$ cat src/rtl/legv8_instr_encoder_if.sv
// Command/instruction bus for the LEGv8 encoder: field-level commands in, encoded words out.
// Both channels transfer exactly on a rising edge where valid && ready; valid may not depend on ready.
interface legv8_instr_encoder_if #(
  parameter int ADDR_W = 16
);
  logic              flush;
  logic              cmd_valid;
  logic              cmd_ready;
  logic [3:0]        cmd_op;
  logic [4:0]        cmd_rd;
  logic [4:0]        cmd_rn;
  logic [4:0]        cmd_rm;
  logic [25:0]       cmd_imm;
  logic [3:0]        cmd_cond;
  logic              instr_valid;
  logic              instr_ready;
  logic [31:0]       instr_word;
  logic [ADDR_W-1:0] instr_addr;
  logic              err;
  logic [1:0]        err_code;

  modport master (
    output flush, cmd_valid, cmd_op, cmd_rd, cmd_rn, cmd_rm, cmd_imm, cmd_cond, instr_ready,
    input  cmd_ready, instr_valid, instr_word, instr_addr, err, err_code
  );

  modport slave (
    input  flush, cmd_valid, cmd_op, cmd_rd, cmd_rn, cmd_rm, cmd_imm, cmd_cond, instr_ready,
    output cmd_ready, instr_valid, instr_word, instr_addr, err, err_code
  );
endinterface

$ cat src/rtl/legv8_instr_encoder.sv
// Encodes field-level LEGv8 commands into 32-bit words, buffers them in a FIFO and
// streams them out with sequential byte addresses. Out-of-range commands are dropped and flagged.
module legv8_instr_encoder #(
  parameter int                DEPTH     = 4,
  parameter int                ADDR_W    = 16,
  parameter logic [ADDR_W-1:0] BASE_ADDR = '0
) (
  input  logic                 clk,
  input  logic                 rst,
  legv8_instr_encoder_if.slave bus
);
  localparam int PTR_W = $clog2(DEPTH);
  localparam int CNT_W = PTR_W + 1;

  logic [31:0]       mem [DEPTH];
  logic [PTR_W-1:0]  wrPtr, rdPtr;
  logic [CNT_W-1:0]  count;
  logic [ADDR_W-1:0] addrQ;
  logic              errQ;
  logic [1:0]        errCodeQ;

  logic [31:0] encWord;
  logic [1:0]  encErr;
  logic        fits19, fits9, fits12u;
  logic        accept, push, reject, pop;

  // A signed field fits when every bit above its sign bit repeats the sign bit.
  assign fits19  = (&bus.cmd_imm[25:18]) | ~(|bus.cmd_imm[25:18]);
  assign fits9   = (&bus.cmd_imm[25:8])  | ~(|bus.cmd_imm[25:8]);
  assign fits12u = ~(|bus.cmd_imm[25:12]);

  always_comb begin
    encWord = '0;
    encErr  = 2'd0;
    case (bus.cmd_op)
      4'd0: encWord = {6'b000101, bus.cmd_imm};
      4'd1: begin
        encWord = {8'b01010100, bus.cmd_imm[18:0], 1'b0, bus.cmd_cond};
        if (!fits19) encErr = 2'd2;
      end
      4'd2: encWord = {6'b100101, bus.cmd_imm};
      4'd3: encWord = {11'b11010110000, 5'b11111, 6'b000000, bus.cmd_rn, 5'b00000};
      4'd4: begin
        encWord = {8'b10110100, bus.cmd_imm[18:0], bus.cmd_rd};
        if (!fits19) encErr = 2'd2;
      end
      4'd5: begin
        encWord = {10'b1001000100, bus.cmd_imm[11:0], bus.cmd_rn, bus.cmd_rd};
        if (!fits12u) encErr = 2'd2;
      end
      4'd6: encWord = {11'b10101011000, bus.cmd_rm, 6'b000000, bus.cmd_rn, bus.cmd_rd};
      4'd7: begin
        encWord = {11'b11111000010, bus.cmd_imm[8:0], 2'b00, bus.cmd_rn, bus.cmd_rd};
        if (!fits9) encErr = 2'd2;
      end
      4'd8: begin
        encWord = {11'b11111000000, bus.cmd_imm[8:0], 2'b00, bus.cmd_rn, bus.cmd_rd};
        if (!fits9) encErr = 2'd2;
      end
      4'd9: encWord = {11'b11101011000, bus.cmd_rm, 6'b000000, bus.cmd_rn, bus.cmd_rd};
      default: encErr = 2'd1;
    endcase
  end

  // Rejected commands are still handshaken so the producer never stalls on a bad command.
  assign bus.cmd_ready   = rst && (count != CNT_W'(DEPTH));
  assign accept          = bus.cmd_valid && bus.cmd_ready;
  assign push            = accept && (encErr == 2'd0);
  assign reject          = accept && (encErr != 2'd0);
  assign bus.instr_valid = (count != '0);
  assign pop             = bus.instr_valid && bus.instr_ready;

  assign bus.instr_word = mem[rdPtr];
  assign bus.instr_addr = addrQ;
  assign bus.err        = errQ;
  assign bus.err_code   = errCodeQ;

  always_ff @(posedge clk) begin
    if (rst && !bus.flush && push) mem[wrPtr] <= encWord;
  end

  always_ff @(posedge clk) begin
    if (!rst || bus.flush) begin
      wrPtr    <= '0;
      rdPtr    <= '0;
      count    <= '0;
      addrQ    <= BASE_ADDR;
      errQ     <= 1'b0;
      errCodeQ <= 2'd0;
    end else begin
      if (push) wrPtr <= wrPtr + 1'b1;
      if (pop) begin
        rdPtr <= rdPtr + 1'b1;
        addrQ <= addrQ + ADDR_W'(4);
      end
      if (push && !pop)      count <= count + 1'b1;
      else if (pop && !push) count <= count - 1'b1;
      if (reject) begin
        errQ     <= 1'b1;
        errCodeQ <= encErr;
      end
    end
  end
endmodule

$ cat src/flat_wrapper.sv
// flat-port wrapper written by rule: the top's interface ports become plain ports
module legv8_instr_encoder_flat 
#(
  parameter int                DEPTH     = 4,
  parameter int                ADDR_W    = 16,
  parameter logic [ADDR_W-1:0] BASE_ADDR = '0
)
  (clk, rst, bus_flush, bus_cmd_valid, bus_cmd_op, bus_cmd_rd, bus_cmd_rn, bus_cmd_rm, bus_cmd_imm, bus_cmd_cond, bus_instr_ready, bus_cmd_ready, bus_instr_valid, bus_instr_word, bus_instr_addr, bus_err, bus_err_code);
  legv8_instr_encoder_if #(.ADDR_W(ADDR_W)) bus_i ();
  input  logic clk;
  input  logic rst;
  input wire logic [$bits(bus_i.flush)-1:0] bus_flush;
  input wire logic [$bits(bus_i.cmd_valid)-1:0] bus_cmd_valid;
  input wire logic [$bits(bus_i.cmd_op)-1:0] bus_cmd_op;
  input wire logic [$bits(bus_i.cmd_rd)-1:0] bus_cmd_rd;
  input wire logic [$bits(bus_i.cmd_rn)-1:0] bus_cmd_rn;
  input wire logic [$bits(bus_i.cmd_rm)-1:0] bus_cmd_rm;
  input wire logic [$bits(bus_i.cmd_imm)-1:0] bus_cmd_imm;
  input wire logic [$bits(bus_i.cmd_cond)-1:0] bus_cmd_cond;
  input wire logic [$bits(bus_i.instr_ready)-1:0] bus_instr_ready;
  output wire logic [$bits(bus_i.cmd_ready)-1:0] bus_cmd_ready;
  output wire logic [$bits(bus_i.instr_valid)-1:0] bus_instr_valid;
  output wire logic [$bits(bus_i.instr_word)-1:0] bus_instr_word;
  output wire logic [$bits(bus_i.instr_addr)-1:0] bus_instr_addr;
  output wire logic [$bits(bus_i.err)-1:0] bus_err;
  output wire logic [$bits(bus_i.err_code)-1:0] bus_err_code;
  assign bus_i.flush = bus_flush;
  assign bus_i.cmd_valid = bus_cmd_valid;
  assign bus_i.cmd_op = bus_cmd_op;
  assign bus_i.cmd_rd = bus_cmd_rd;
  assign bus_i.cmd_rn = bus_cmd_rn;
  assign bus_i.cmd_rm = bus_cmd_rm;
  assign bus_i.cmd_imm = bus_cmd_imm;
  assign bus_i.cmd_cond = bus_cmd_cond;
  assign bus_i.instr_ready = bus_instr_ready;
  assign bus_cmd_ready = bus_i.cmd_ready;
  assign bus_instr_valid = bus_i.instr_valid;
  assign bus_instr_word = bus_i.instr_word;
  assign bus_instr_addr = bus_i.instr_addr;
  assign bus_err = bus_i.err;
  assign bus_err_code = bus_i.err_code;
  legv8_instr_encoder #(.DEPTH(DEPTH), .ADDR_W(ADDR_W), .BASE_ADDR(BASE_ADDR)) u_core (.clk(clk), .rst(rst), .bus(bus_i));
endmodule
$ cat config.mk
export PLATFORM = ihp-sg13g2
export DESIGN_NAME = legv8_instr_encoder_flat
export DESIGN_NICKNAME = d
export VERILOG_FILES = /design/src/rtl/legv8_instr_encoder_if.sv /design/src/rtl/legv8_instr_encoder.sv /design/src/flat_wrapper.sv
export SDC_FILE = /design/constraint.sdc
export NUM_CORES = 1
export LEC_CHECK = 0
export ABC_AREA = 1
export BUFFER_PORTS_ARGS = -buffer_cell sg13g2_buf_2
export CAP_MARGIN = 40
export CORE_UTILIZATION = 45
export CTS_CLUSTER_DIAMETER = 80
export CTS_CLUSTER_SIZE = 4
export DETAILED_ROUTE_END_ITERATION = 12
export PLACE_DENSITY = 0.66
export SYNTH_ARGS = -nofsm -noshare
export SYNTH_HDL_FRONTEND = slang
export SYNTH_SLANG_ARGS = --single-unit
export TNS_END_PERCENT = 20
$ cat constraint.sdc
create_clock -name clk -period 1.85 [get_ports clk]
set_clock_uncertainty 0.1 [all_clocks]
set_input_delay 0.37 -clock clk [delete_from_list [all_inputs] [get_ports clk]]
set_output_delay 0.37 -clock clk [all_outputs]
set_load 0.03 [all_outputs]
$ cat ihp-sg13g2_excerpts/config.mk
# Some lines of ihp-sg13g2/config.mk
# A value set with ?= is a default, which the design's own settings replace.
export DONT_USE_CELLS += \
sg13g2_lgcp_1 \
sg13g2_sighold \
sg13g2_slgcp_1 \
sg13g2_dfrbp_2
export IO_PLACER_V ?= Metal2
export IO_PLACER_H ?= Metal3
export CORE_MARGIN ?= 17.5
export PLACE_DENSITY ?= 0.65
export MIN_ROUTING_LAYER    ?= Metal2
export MAX_ROUTING_LAYER    ?= Metal5
$ cat ihp-sg13g2_excerpts/tech.lef
# Some lines of ihp-sg13g2/lef/sg13g2_tech.lef
LAYER Metal2
  TYPE ROUTING ;
  DIRECTION VERTICAL ;
  PITCH 0.48 ;
  WIDTH 0.20 ;
END Metal2
LAYER Metal3
  TYPE ROUTING ;
  DIRECTION HORIZONTAL ;
  PITCH 0.42 ;
  WIDTH 0.20 ;
END Metal3
LAYER Metal4
  TYPE ROUTING ;
  DIRECTION VERTICAL ;
  PITCH 0.48 ;
  WIDTH 0.20 ;
END Metal4
LAYER Metal5
  TYPE ROUTING ;
  DIRECTION HORIZONTAL ;
  PITCH 0.42 ;
  WIDTH 0.20 ;
END Metal5
# Some lines of ihp-sg13g2/lef/sg13g2_stdcell.lef
SITE CoreSite
  CLASS CORE ;
  SIZE 0.48 BY 3.78 ;
END CoreSite
$ cat ihp-sg13g2_excerpts/setRC.tcl
# Some lines of ihp-sg13g2/setRC.tcl
# kohm/um and pF/um, for estimates until the routed wires are extracted.
set_layer_rc -layer Metal2 -resistance 2.53519E-03 -capacitance 1.69121E-04
set_layer_rc -layer Metal3 -resistance 1.54329E-03 -capacitance 1.82832E-04
set_layer_rc -layer Metal4 -resistance 6.31424E-04 -capacitance 1.66454E-04
set_layer_rc -layer Metal5 -resistance 6.84051E-04 -capacitance 8.57431E-05
set_wire_rc -signal -resistance 2.07259E-03 -capacitance 1.73072E-04
set_wire_rc -clock -resistance 2.48603E-03 -capacitance 1.44812E-04
$ cat ihp-sg13g2_excerpts/cells.lib
/* An excerpt, not the whole library; the values are those that the flow read. Cells: for some kinds
   of gate, the type with the most instances after synthesis. It also covers part of the worst setup
   path after synthesis. Delay tables are given for some arcs of that path. Of an arc's conditions,
   only those that set its delay on the path are kept. Everything else is left out. */
/* ihp-sg13g2/lib/sg13g2_stdcell_typ_1p20V_25C.lib */
library (sg13g2_stdcell_typ_1p20V_25C) {
  delay_model : table_lookup;
  capacitive_load_unit (1,pf);
  leakage_power_unit : "1pW";
  time_unit : "1ns";
  voltage_unit : "1V";
  nom_temperature : 25;
  nom_voltage : 1.2;
  operating_conditions (sg13g2_stdcell_typ_1p20V_25C) {
    process : 1;
    temperature : 25;
    voltage : 1.2;
  }
  lu_table_template (TIMING_DELAY_7x7ds1) {
    variable_1 : input_net_transition;
    variable_2 : total_output_net_capacitance;
  }
  cell (sg13g2_a21oi_1) {
    area : 9.072;
    pin (Y) {
      direction : "output";
      function : "!((A1*A2)+B1)";
      timing () {
        related_pin : "B1";
        timing_sense : negative_unate;
        timing_type : combinational;
        when : "(A1 * !A2)";
        cell_rise (TIMING_DELAY_7x7ds1) {
          index_1 ("0.0186, 0.0966, 0.174, 0.3294, 0.6408, 1.263, 2.5074");
          index_2 ("0.001, 0.0234, 0.039, 0.0648, 0.108, 0.18, 0.3");
          values ( \
            "0.0442518, 0.177882, 0.26846, 0.41776, 0.667508, 1.08338, 1.7764", \
            "0.0714742, 0.213119, 0.303945, 0.453705, 0.703854, 1.11994, 1.81422", \
            "0.0880628, 0.246723, 0.338496, 0.488213, 0.738568, 1.15557, 1.84807", \
            "0.110441, 0.306734, 0.407092, 0.56081, 0.811394, 1.22783, 1.92065", \
            "0.141166, 0.397947, 0.520893, 0.695059, 0.958079, 1.3774, 2.0701", \
            "0.181362, 0.523613, 0.681658, 0.900786, 1.2082, 1.66193, 2.36418", \
            "0.233712, 0.687653, 0.901985, 1.1898, 1.58521, 2.13159, 2.91669" \
          );
        }
      }
    }
    pin (A1) {
      direction : "input";
      capacitance : 0.00301392;
      rise_capacitance : 0.00298592;
      fall_capacitance : 0.00304192;
    }
    pin (A2) {
      direction : "input";
      capacitance : 0.00304949;
      rise_capacitance : 0.00309582;
      fall_capacitance : 0.00300316;
    }
    pin (B1) {
      direction : "input";
      capacitance : 0.00287829;
      rise_capacitance : 0.0029488;
      fall_capacitance : 0.00280779;
    }
  }
  cell (sg13g2_dfrbpq_1) {
    area : 48.9888;
    cell_leakage_power : 510.516;
    pin (Q) {
      direction : "output";
      function : "IQ";
    }
    pin (CLK) {
      direction : "input";
      capacitance : 0.00276968;
      rise_capacitance : 0.00296935;
      fall_capacitance : 0.00253673;
    }
    pin (D) {
      direction : "input";
      capacitance : 0.00141962;
      rise_capacitance : 0.00140953;
      fall_capacitance : 0.00142972;
    }
    pin (RESET_B) {
      direction : "input";
      capacitance : 0.00508666;
      rise_capacitance : 0.00509659;
      fall_capacitance : 0.00507838;
    }
    ff (IQ,IQN) {
      clear : "RESET_B'";
      clocked_on : "CLK";
      next_state : "D";
    }
  }
  cell (sg13g2_mux2_1) {
    area : 18.144;
    cell_leakage_power : 246.339;
    pin (X) {
      direction : "output";
      function : "(!S*A0)+(S*A1)";
      timing () {
        related_pin : "S";
        timing_sense : negative_unate;
        timing_type : combinational;
        when : "(A0 * !A1)";
        cell_rise (TIMING_DELAY_7x7ds1) {
          index_1 ("0.0186, 0.0966, 0.174, 0.3294, 0.6408, 1.263, 2.5074");
          index_2 ("0.001, 0.0234, 0.039, 0.0648, 0.108, 0.18, 0.3");
          values ( \
            "0.115562, 0.184804, 0.228487, 0.300162, 0.420002, 0.619189, 0.950864", \
            "0.148863, 0.218209, 0.261906, 0.333675, 0.453421, 0.652689, 0.984593", \
            "0.169573, 0.238893, 0.282511, 0.354227, 0.473924, 0.673092, 1.00505", \
            "0.198968, 0.268352, 0.312032, 0.383808, 0.503451, 0.702602, 1.03451", \
            "0.239616, 0.309238, 0.352924, 0.424786, 0.544443, 0.743686, 1.07545", \
            "0.291374, 0.361519, 0.405289, 0.477068, 0.596893, 0.796155, 1.12786", \
            "0.354329, 0.426147, 0.46997, 0.541779, 0.661602, 0.861093, 1.19323" \
          );
        }
      }
    }
    pin (A0) {
      direction : "input";
      capacitance : 0.00278055;
      rise_capacitance : 0.00282301;
      fall_capacitance : 0.00273808;
    }
    pin (A1) {
      direction : "input";
      capacitance : 0.00288461;
      rise_capacitance : 0.0029269;
      fall_capacitance : 0.00284232;
    }
    pin (S) {
      direction : "input";
      capacitance : 0.00505031;
      rise_capacitance : 0.00509659;
      fall_capacitance : 0.00500403;
    }
  }
  cell (sg13g2_nand2_1) {
    area : 7.2576;
    cell_leakage_power : 81.2456;
    pin (Y) {
      direction : "output";
      function : "!(A*B)";
    }
    pin (A) {
      direction : "input";
      capacitance : 0.00288593;
      rise_capacitance : 0.00292764;
      fall_capacitance : 0.00284422;
    }
    pin (B) {
      direction : "input";
      capacitance : 0.00297812;
      rise_capacitance : 0.00309603;
      fall_capacitance : 0.0028602;
    }
  }
  cell (sg13g2_nand2_2) {
    area : 10.8864;
    pin (Y) {
      direction : "output";
      function : "!(A*B)";
      timing () {
        related_pin : "A";
        timing_sense : negative_unate;
        timing_type : combinational;
        cell_fall (TIMING_DELAY_7x7ds1) {
          index_1 ("0.0186, 0.0966, 0.174, 0.3294, 0.6408, 1.263, 2.5074");
          index_2 ("0.001, 0.0468, 0.078, 0.1296, 0.216, 0.36, 0.6");
          values ( \
            "0.027759, 0.128487, 0.194985, 0.3049, 0.488909, 0.795165, 1.30555", \
            "0.0486642, 0.169885, 0.237191, 0.347275, 0.531201, 0.837848, 1.34838", \
            "0.0604594, 0.205843, 0.277278, 0.388975, 0.572965, 0.879277, 1.39052", \
            "0.0763355, 0.262417, 0.345925, 0.467489, 0.655471, 0.962134, 1.4726", \
            "0.099341, 0.346731, 0.452737, 0.598365, 0.809961, 1.12933, 1.64114", \
            "0.131764, 0.467953, 0.607116, 0.796369, 1.05556, 1.42464, 1.97195", \
            "0.178595, 0.631576, 0.82412, 1.07624, 1.41814, 1.88283, 2.53313" \
          );
        }
      }
    }
    pin (A) {
      direction : "input";
      capacitance : 0.00559162;
      rise_capacitance : 0.00568422;
      fall_capacitance : 0.00549903;
    }
    pin (B) {
      direction : "input";
      capacitance : 0.00571313;
      rise_capacitance : 0.00595231;
      fall_capacitance : 0.00547395;
    }
  }
}
# Word level (Yosys, flattened, before mapping)
# Memories as Yosys holds them, arrays and structs flattened. A register that Yosys moved wholly into a read port is not among the register bits.
# Cells that the tools add are included.
# Widths: inputs -> output; s select.
# word_totals
reg_bits,26
ram_bits,128
output_inout_bits,53
word_cells,64
n_memories,1
# classes
addsub,5
n_eq_ne,10
muxes,11
bitwise,4
n_reduce_logical,27
# memory_table
memory,words,width,rd,rd_clocked_by_memory_dff,write_ports,line_no,source
u_core.mem,4,32,1,1,1,legv8_instr_encoder.sv:15,logic [31:0] mem [DEPTH];
# ops
operator,n
$pmux 32 s10,1
$reduce_and 18->1,1
$reduce_or 18->1,1
$add 16x3->16 const B,1
$eq 4x3->1 const B,4
$reduce_or 14->1,1
$mux 2,5
$logic_and 1x1->1,9
$eq 4x2->1 const B,2
$eq 4x4->1 const B,2
$pmux 2 s4,1
$reduce_and 8->1,1
$reduce_or 8->1,1
$mux 3,2
$reduce_or 5->1,1
$add 2x1->2 const B,2
$eq 4x1->1 const B,1
$logic_not 1->1,4
$logic_not 4->1,1
$reduce_bool 2->1,2
$reduce_or 2->1,2
$add 3x1->3 const B,1
$ne 3x3->1 const B,1
$reduce_bool 3->1,1
6 further kinds,9

# Longest topological paths before layout
# logic_depth
depth_word,11
ltp_mapped,16

# Least setup slack after synthesis
# Ideal clock, no wire load.
# synth_timing
kind,input-to-reg
start,in rst
end,mem u_core.mem[1][10]
setup_ns,0.118
arrival_time_ns,1.504
path_slack_ns,0.128
path_stages,10
cell_sequence,inv_1 a21oi_1 nand2_1 nor2_2 nand3_1 nor2b_2 nand2_2 buf_8 buf_8 mux2_1
# synth_between
elab_chain_len,6
elab_cells_between_ends,7
classes_between,mux: 2; reduce/logical: 5
# synth_lines
element,line_no,source
from (decl),flat_wrapper.sv:11,input logic rst;
$logic_and 1x1->1,legv8_instr_encoder.sv:66,assign bus.cmd_ready = rst && (count != CNT_W'(DEPTH));
net bus_cmd_ready,flat_wrapper.sv:21,output wire logic [$bits(bus_i.cmd_ready)-1:0] bus_cmd_ready;
$logic_and 1x1->1,legv8_instr_encoder.sv:67,assign accept = bus.cmd_valid && bus.cmd_ready;
$logic_and 1x1->1,legv8_instr_encoder.sv:68,assign push = accept && (encErr == 2'd0);
$logic_and 1x1->1,legv8_instr_encoder.sv:79,if (rst && !bus.flush && push) mem[wrPtr] <= encWord;
$mux 1,legv8_instr_encoder.sv:79,
$mux 1 (implied by the code),legv8_instr_encoder.sv:79,
to (decl),legv8_instr_encoder.sv:15,
# The timed path passes the listed nets, and every way through them passes these cells.

# Cells and area after synthesis, for the excerpt's cell types
# synth_cell_usage
cell_type,n,area_um2
nand2_1,167,1212.0
dfrbpq_1,154,7544.3
mux2_1,108,1959.6
a21oi_1,81,734.8
nand2_2,9,98.0
other types (25),292,2803.0
total,811,14351.7

# Cell delays on the worst setup path before layout
# Ideal clock, no wire load.
# synth_path_start
kind,input-to-reg
input_arrival_ns,0.3700
# synth_arcs
cell_type,arc,edges,in_slew_ns,output_load_pF,cell_delay_ns
inv_1,A to Y,rise to fall,0.0000,0.0056,0.0247
a21oi_1,B1 to Y,fall to rise,0.0203,0.0329,0.2340
nand2_1,A to Y,rise to fall,0.2947,0.0087,0.1360
nor2_2,A to Y,fall to rise,0.1061,0.0060,0.0811
nand3_1,C to Y,rise to fall,0.0514,0.0140,0.1480
nor2b_2,A to Y,fall to rise,0.1387,0.0178,0.1171
nand2_2,A to Y,rise to fall,0.1073,0.0120,0.0801
buf_8,A to X,fall to fall,0.0619,0.0520,0.1018
buf_8,A to X,fall to fall,0.0360,0.0479,0.0879
mux2_1,S to X,fall to rise,0.0338,0.0014,0.1233
# synth_capture
arrival_time_ns,1.5041
required_time_ns,1.6322
path_slack_ns,0.1280

==> tab_implementation.tex <==
\begin{tabular}{lr}
\hline
Metric & Value \\
\hline
\multicolumn{2}{l}{\textbf{Setup path}} \\
\quad CP Cell Sequence & buf\_2 -> buf\_2 -> a21oi\_1 -> a22oi\_1 -> buf\_2 \\
\quad Sort of element at the end of the critical path & output pin \\
\quad Required time of the critical path & 1380 ps \\
\quad Top cell by count, worst path & sg13g2\_buf\_2 \\
\quad Classification of the worst setup path & reg2out \\
\quad Largest driver fanout on the critical path & 8 \\
\quad Highest cell delay on the worst timing path & 240 ps \\
\quad Worst-path cell with the longest stage delay & sg13g2\_dfrbpq\_2 \\
\quad Data arrival time of the worst path & 1260 ps \\
\quad Number of cells on the worst reg-to-reg path & 10 \\
\quad CP Launch Type & flop \\
\multicolumn{2}{l}{\textbf{Floorplan}} \\
\quad Die area & 45620 µm² \\
\quad Top-Level Pins & 107 \\
\quad Width of the chip & 213.6 µm \\
\quad Effective utilization at floorplan & 46.36\% \\
\quad Tap Cells & 0 \\
\quad Count of standard-cell rows & 46 \\
\quad Chip Height & 213.6 µm \\
\quad Placeable core area & 30960 µm² \\
\multicolumn{2}{l}{\textbf{Routing}} \\
\quad Vias per std cell & 5.547 \\
\quad Total wire length after detailed routing & 30710 µm \\
\quad Antenna-violating nets left & 0 \\
\quad Routed wl Metal3 & 13520 µm \\
\quad Wire length on Metal2 & 16000 µm \\
\quad Drt drc & 0 \\
\quad Routed Metal4 length & 1187 µm \\
\quad Wire per inst & 25.74 µm \\
\quad First-pass iteration count of the detailed router & 5 \\
\quad Via count of the routed design & 6617 \\
\quad Detailed Route Iter0 Violations & 430 \\
\multicolumn{2}{l}{\textbf{STA}} \\
\quad Maximum operating frequency & 0.5794 GHz \\
\quad Worst slew margin relative to its limit & 88.80\% \\
\quad Number of setup violations in the final report & 0 \\
\quad Setup TNS Final & 0 ps \\
\quad Transition at the pin with the smallest max-transition slack & 280.8 ps \\
\quad Worst hold-check slack & 166.0 ps \\
\quad Number of hold violations in the final report & 0 \\
\quad Total count of max-transition violations in the final report & 0 \\
\quad Pins over their fanout limit & 1 \\
\quad Setup ws final & 124.0 ps \\
\quad RSZ-0062 raised after global routing & yes \\
\quad Tcrit/Tclk final & 93.30\% \\
\quad Min cycle time layout & 1726 ps \\
\multicolumn{2}{l}{\textbf{Power}} \\
\quad P\_leak & 882.7 nW \\
\quad Sum of internal, switching and leakage power & 9.307 mW \\
\quad Worst IR drop on VDD & 6.829 mV \\
\quad Areal power density over the cells & 497.5 nW/µm² \\
\multicolumn{2}{l}{\textbf{Logic synthesis}} \\
\quad Number of synthesized register bits & 154 \\
\quad Mapped Avg Cell Area & 17.70 µm² \\
\quad Count of unique library cells instantiated by Yosys & 30 \\
\quad Fraction of the yosys area taken by sequential cells & 52.57\% \\
\quad Most used flip-flop cell after synthesis & sg13g2\_dfrbpq\_1 \\
\quad Instance count of the mapped netlist & 811 \\
\quad Yosys synthesis warning count & 1 \\
\quad Post-Syn Area & 14350 µm² \\
\multicolumn{2}{l}{\textbf{Placement}} \\
\quad Post-Place Cell Area & 17100 µm² \\
\quad Cells after DPL & 1138 \\
\quad RePlAce Congestion & 0.5426 \\
\quad Count of buffers from port buffering & 104 \\
\quad HPWL after detailed placement & 24110 µm \\
\quad Worst slack at placement & -70.55 ps \\
\multicolumn{2}{l}{\textbf{Status}} \\
\quad Result of the run & complete, but fails checks \\
\quad Violations in the final reports & max-fanout violations \\
\multicolumn{2}{l}{\textbf{Global routing}} \\
\quad Total gr overflow & 0 \\
\quad Number of global-route vias before repair & 6912 \\
\quad Number of antenna violations at the first check in global routing & 0 \\
\quad Global-route wire length before repair & 46660 µm \\
\quad Largest net degree at the start of global routing & 17 \\
\quad GRT Overall Usage & 9.082\% \\
\multicolumn{2}{l}{\textbf{Cells and area}} \\
\quad Final-stage net count & 1243 \\
\quad Filler instances & 1636 \\
\quad Final cell area excluding filler cells & 18710 µm² \\
\quad Utilization after layout & 60.42\% \\
\quad Area added between synthesis and finish & 30.34\% \\
\quad Fraction of layout instances using a drive strength above 1 & 21.21\% \\
\quad N\_diodes & 0 \\
\quad Post-route non-filler standard cell count & 1193 \\
\multicolumn{2}{l}{\textbf{CTS}} \\
\quad Number of CTS-inserted buffers & 49 \\
\quad Source-to-sink clock delay at the later pin of the worst-skew pair & 380 ps \\
\quad H-tree level count & 5 \\
\quad Root buf cell & sg13g2\_buf\_8 \\
\quad Clk slew on worst S/H paths & 20 ps \\
\quad CTS sink count & 154 \\
\quad Count of hold buffers inserted by post-cts repair & 0 \\
\quad Clock tree from TritonCTS & built \\
\quad Number of buffers between clock root and the deepest sink & 3 \\
\multicolumn{2}{l}{\textbf{Hold path}} \\
\quad Worst hold-check path type & in2reg \\
\quad Worst hold stages & 4 \\
\multicolumn{2}{l}{\textbf{Run}} \\
\quad Max-cap viol count & 0 \\
\hline
\end{tabular}
==> metal layers <==
metal   GRT usage, %  share of wire [%]  vias up
Metal3         14.61                 44      179
Metal5             0                  0        -
Metal1             -                  -     3519
Metal2         22.45                 52     2919
Metal4       0.05815                3.9        0
==> layout make-up <==
cell class | instances | area (µm²) | area share, %
inverter | 39 | 234.1 | 1.251
clock inverter | 6 | 32.66 | 0.1746
timing repair buffer | 223 | 2286 | 12.22
multi-input combinational | 566 | 5973 | 31.93
tie | 156 | 1132 | 6.052
clock buffer | 49 | 1504 | 8.040
sequential | 154 | 7546 | 40.34
==> where the power goes <==
group / internal, mW / switching [mW] / total, mW
clock network: 2.57 / 1.15 / 3.72
registers: 4.73 / 0.0579 / 4.79
logic: 0.302 / 0.491 / 0.792
total: 7.61 / 1.70 / 9.31
==> critical path: cells and delay by family (launching register included) <==
family | cells | cell delay (ps)
buf+inv | 3 | 460
compound gates | 2 | 180
flops | 1 | 240
==> cells in the final DEF, fill, tap and decap left out, types with 6 or more instances in the layout <==
master	instances
sg13g2_inv_1	39
sg13g2_o21ai_1	30
sg13g2_nor3_1	17
sg13g2_dfrbpq_1	153
sg13g2_buf_2	126
sg13g2_a22oi_1	54
sg13g2_buf_1	54
sg13g2_nor2b_1	6
sg13g2_a21oi_1	81
sg13g2_nor2_2	11
sg13g2_buf_4	29
sg13g2_buf_16	16
sg13g2_nand2_2	9
sg13g2_nand3_1	24
sg13g2_buf_8	47
sg13g2_nor2_1	37
sg13g2_tiehi	154
sg13g2_mux2_1	108
sg13g2_nand2_1	167
==> Yosys cell counts (5+ instances only) <==
library cell / number / area, µm²
sg13g2_a21oi_1: 81 / 734.8
sg13g2_a22oi_1: 54 / 585.8
sg13g2_buf_1: 31 / 225.0
sg13g2_buf_4: 9 / 130.6
sg13g2_buf_8: 10 / 235.9
sg13g2_dfrbpq_1: 154 / 7544
sg13g2_inv_1: 35 / 190.5
sg13g2_mux2_1: 108 / 1960
sg13g2_nand2_1: 167 / 1212
sg13g2_nand2_2: 9 / 97.98
sg13g2_nand3_1: 24 / 217.7
sg13g2_nor2_1: 37 / 268.5
sg13g2_nor2_2: 11 / 119.8
sg13g2_nor2b_1: 6 / 54.43
sg13g2_nor3_1: 17 / 154.2
sg13g2_o21ai_1: 30 / 272.2
sg13g2_xnor2_1: 5 / 72.58
==> repair_timing <==
| action | CTS | global route |
|---|---|---|
| setup buffers | 0 | 0 |
| pin swaps | 0 | 3 |
| setup endpoints to repair | 26 | 31 |
| gates resized for setup | 6 | 22 |
==> worst paths after layout <==
check	startpoint	to	slack, ps
max reg2reg	u_core.count[0]	u_core.mem[0][10]	260
min reg2reg	u_core.mem[3][23]	u_core.mem[3][23]	190
min	bus_flush	u_core.wrPtr[1]	170
max	flop	bus_instr_word[6]	120
==> cells by family (layout without fill, tap and decap cells) <==
logic type	Yosys count	after routing	synth area share (%)
other	2	156	0.1011
AO/OA/AOI/OAI	169	169	11.50
buffers and inverters	89	317	5.727
flip-flops	154	154	52.57
AND/OR/NAND/NOR	283	283	15.84
XOR/XNOR	6	6	0.6068
multiplexers	108	108	13.65
==> registers in the layout (all words and copies together), names as in the netlist, named ones only <==
| register | cells |
|---|---|
| u_core.bus.err | 1 |
| u_core.mem | 128 |
| u_core.wrPtr | 2 |
| u_core.bus.err_code | 2 |
| u_core.bus.instr_addr | 14 |
| u_core.rdPtr | 2 |
| u_core.count | 3 |
(Power assumes the default switching activity.)
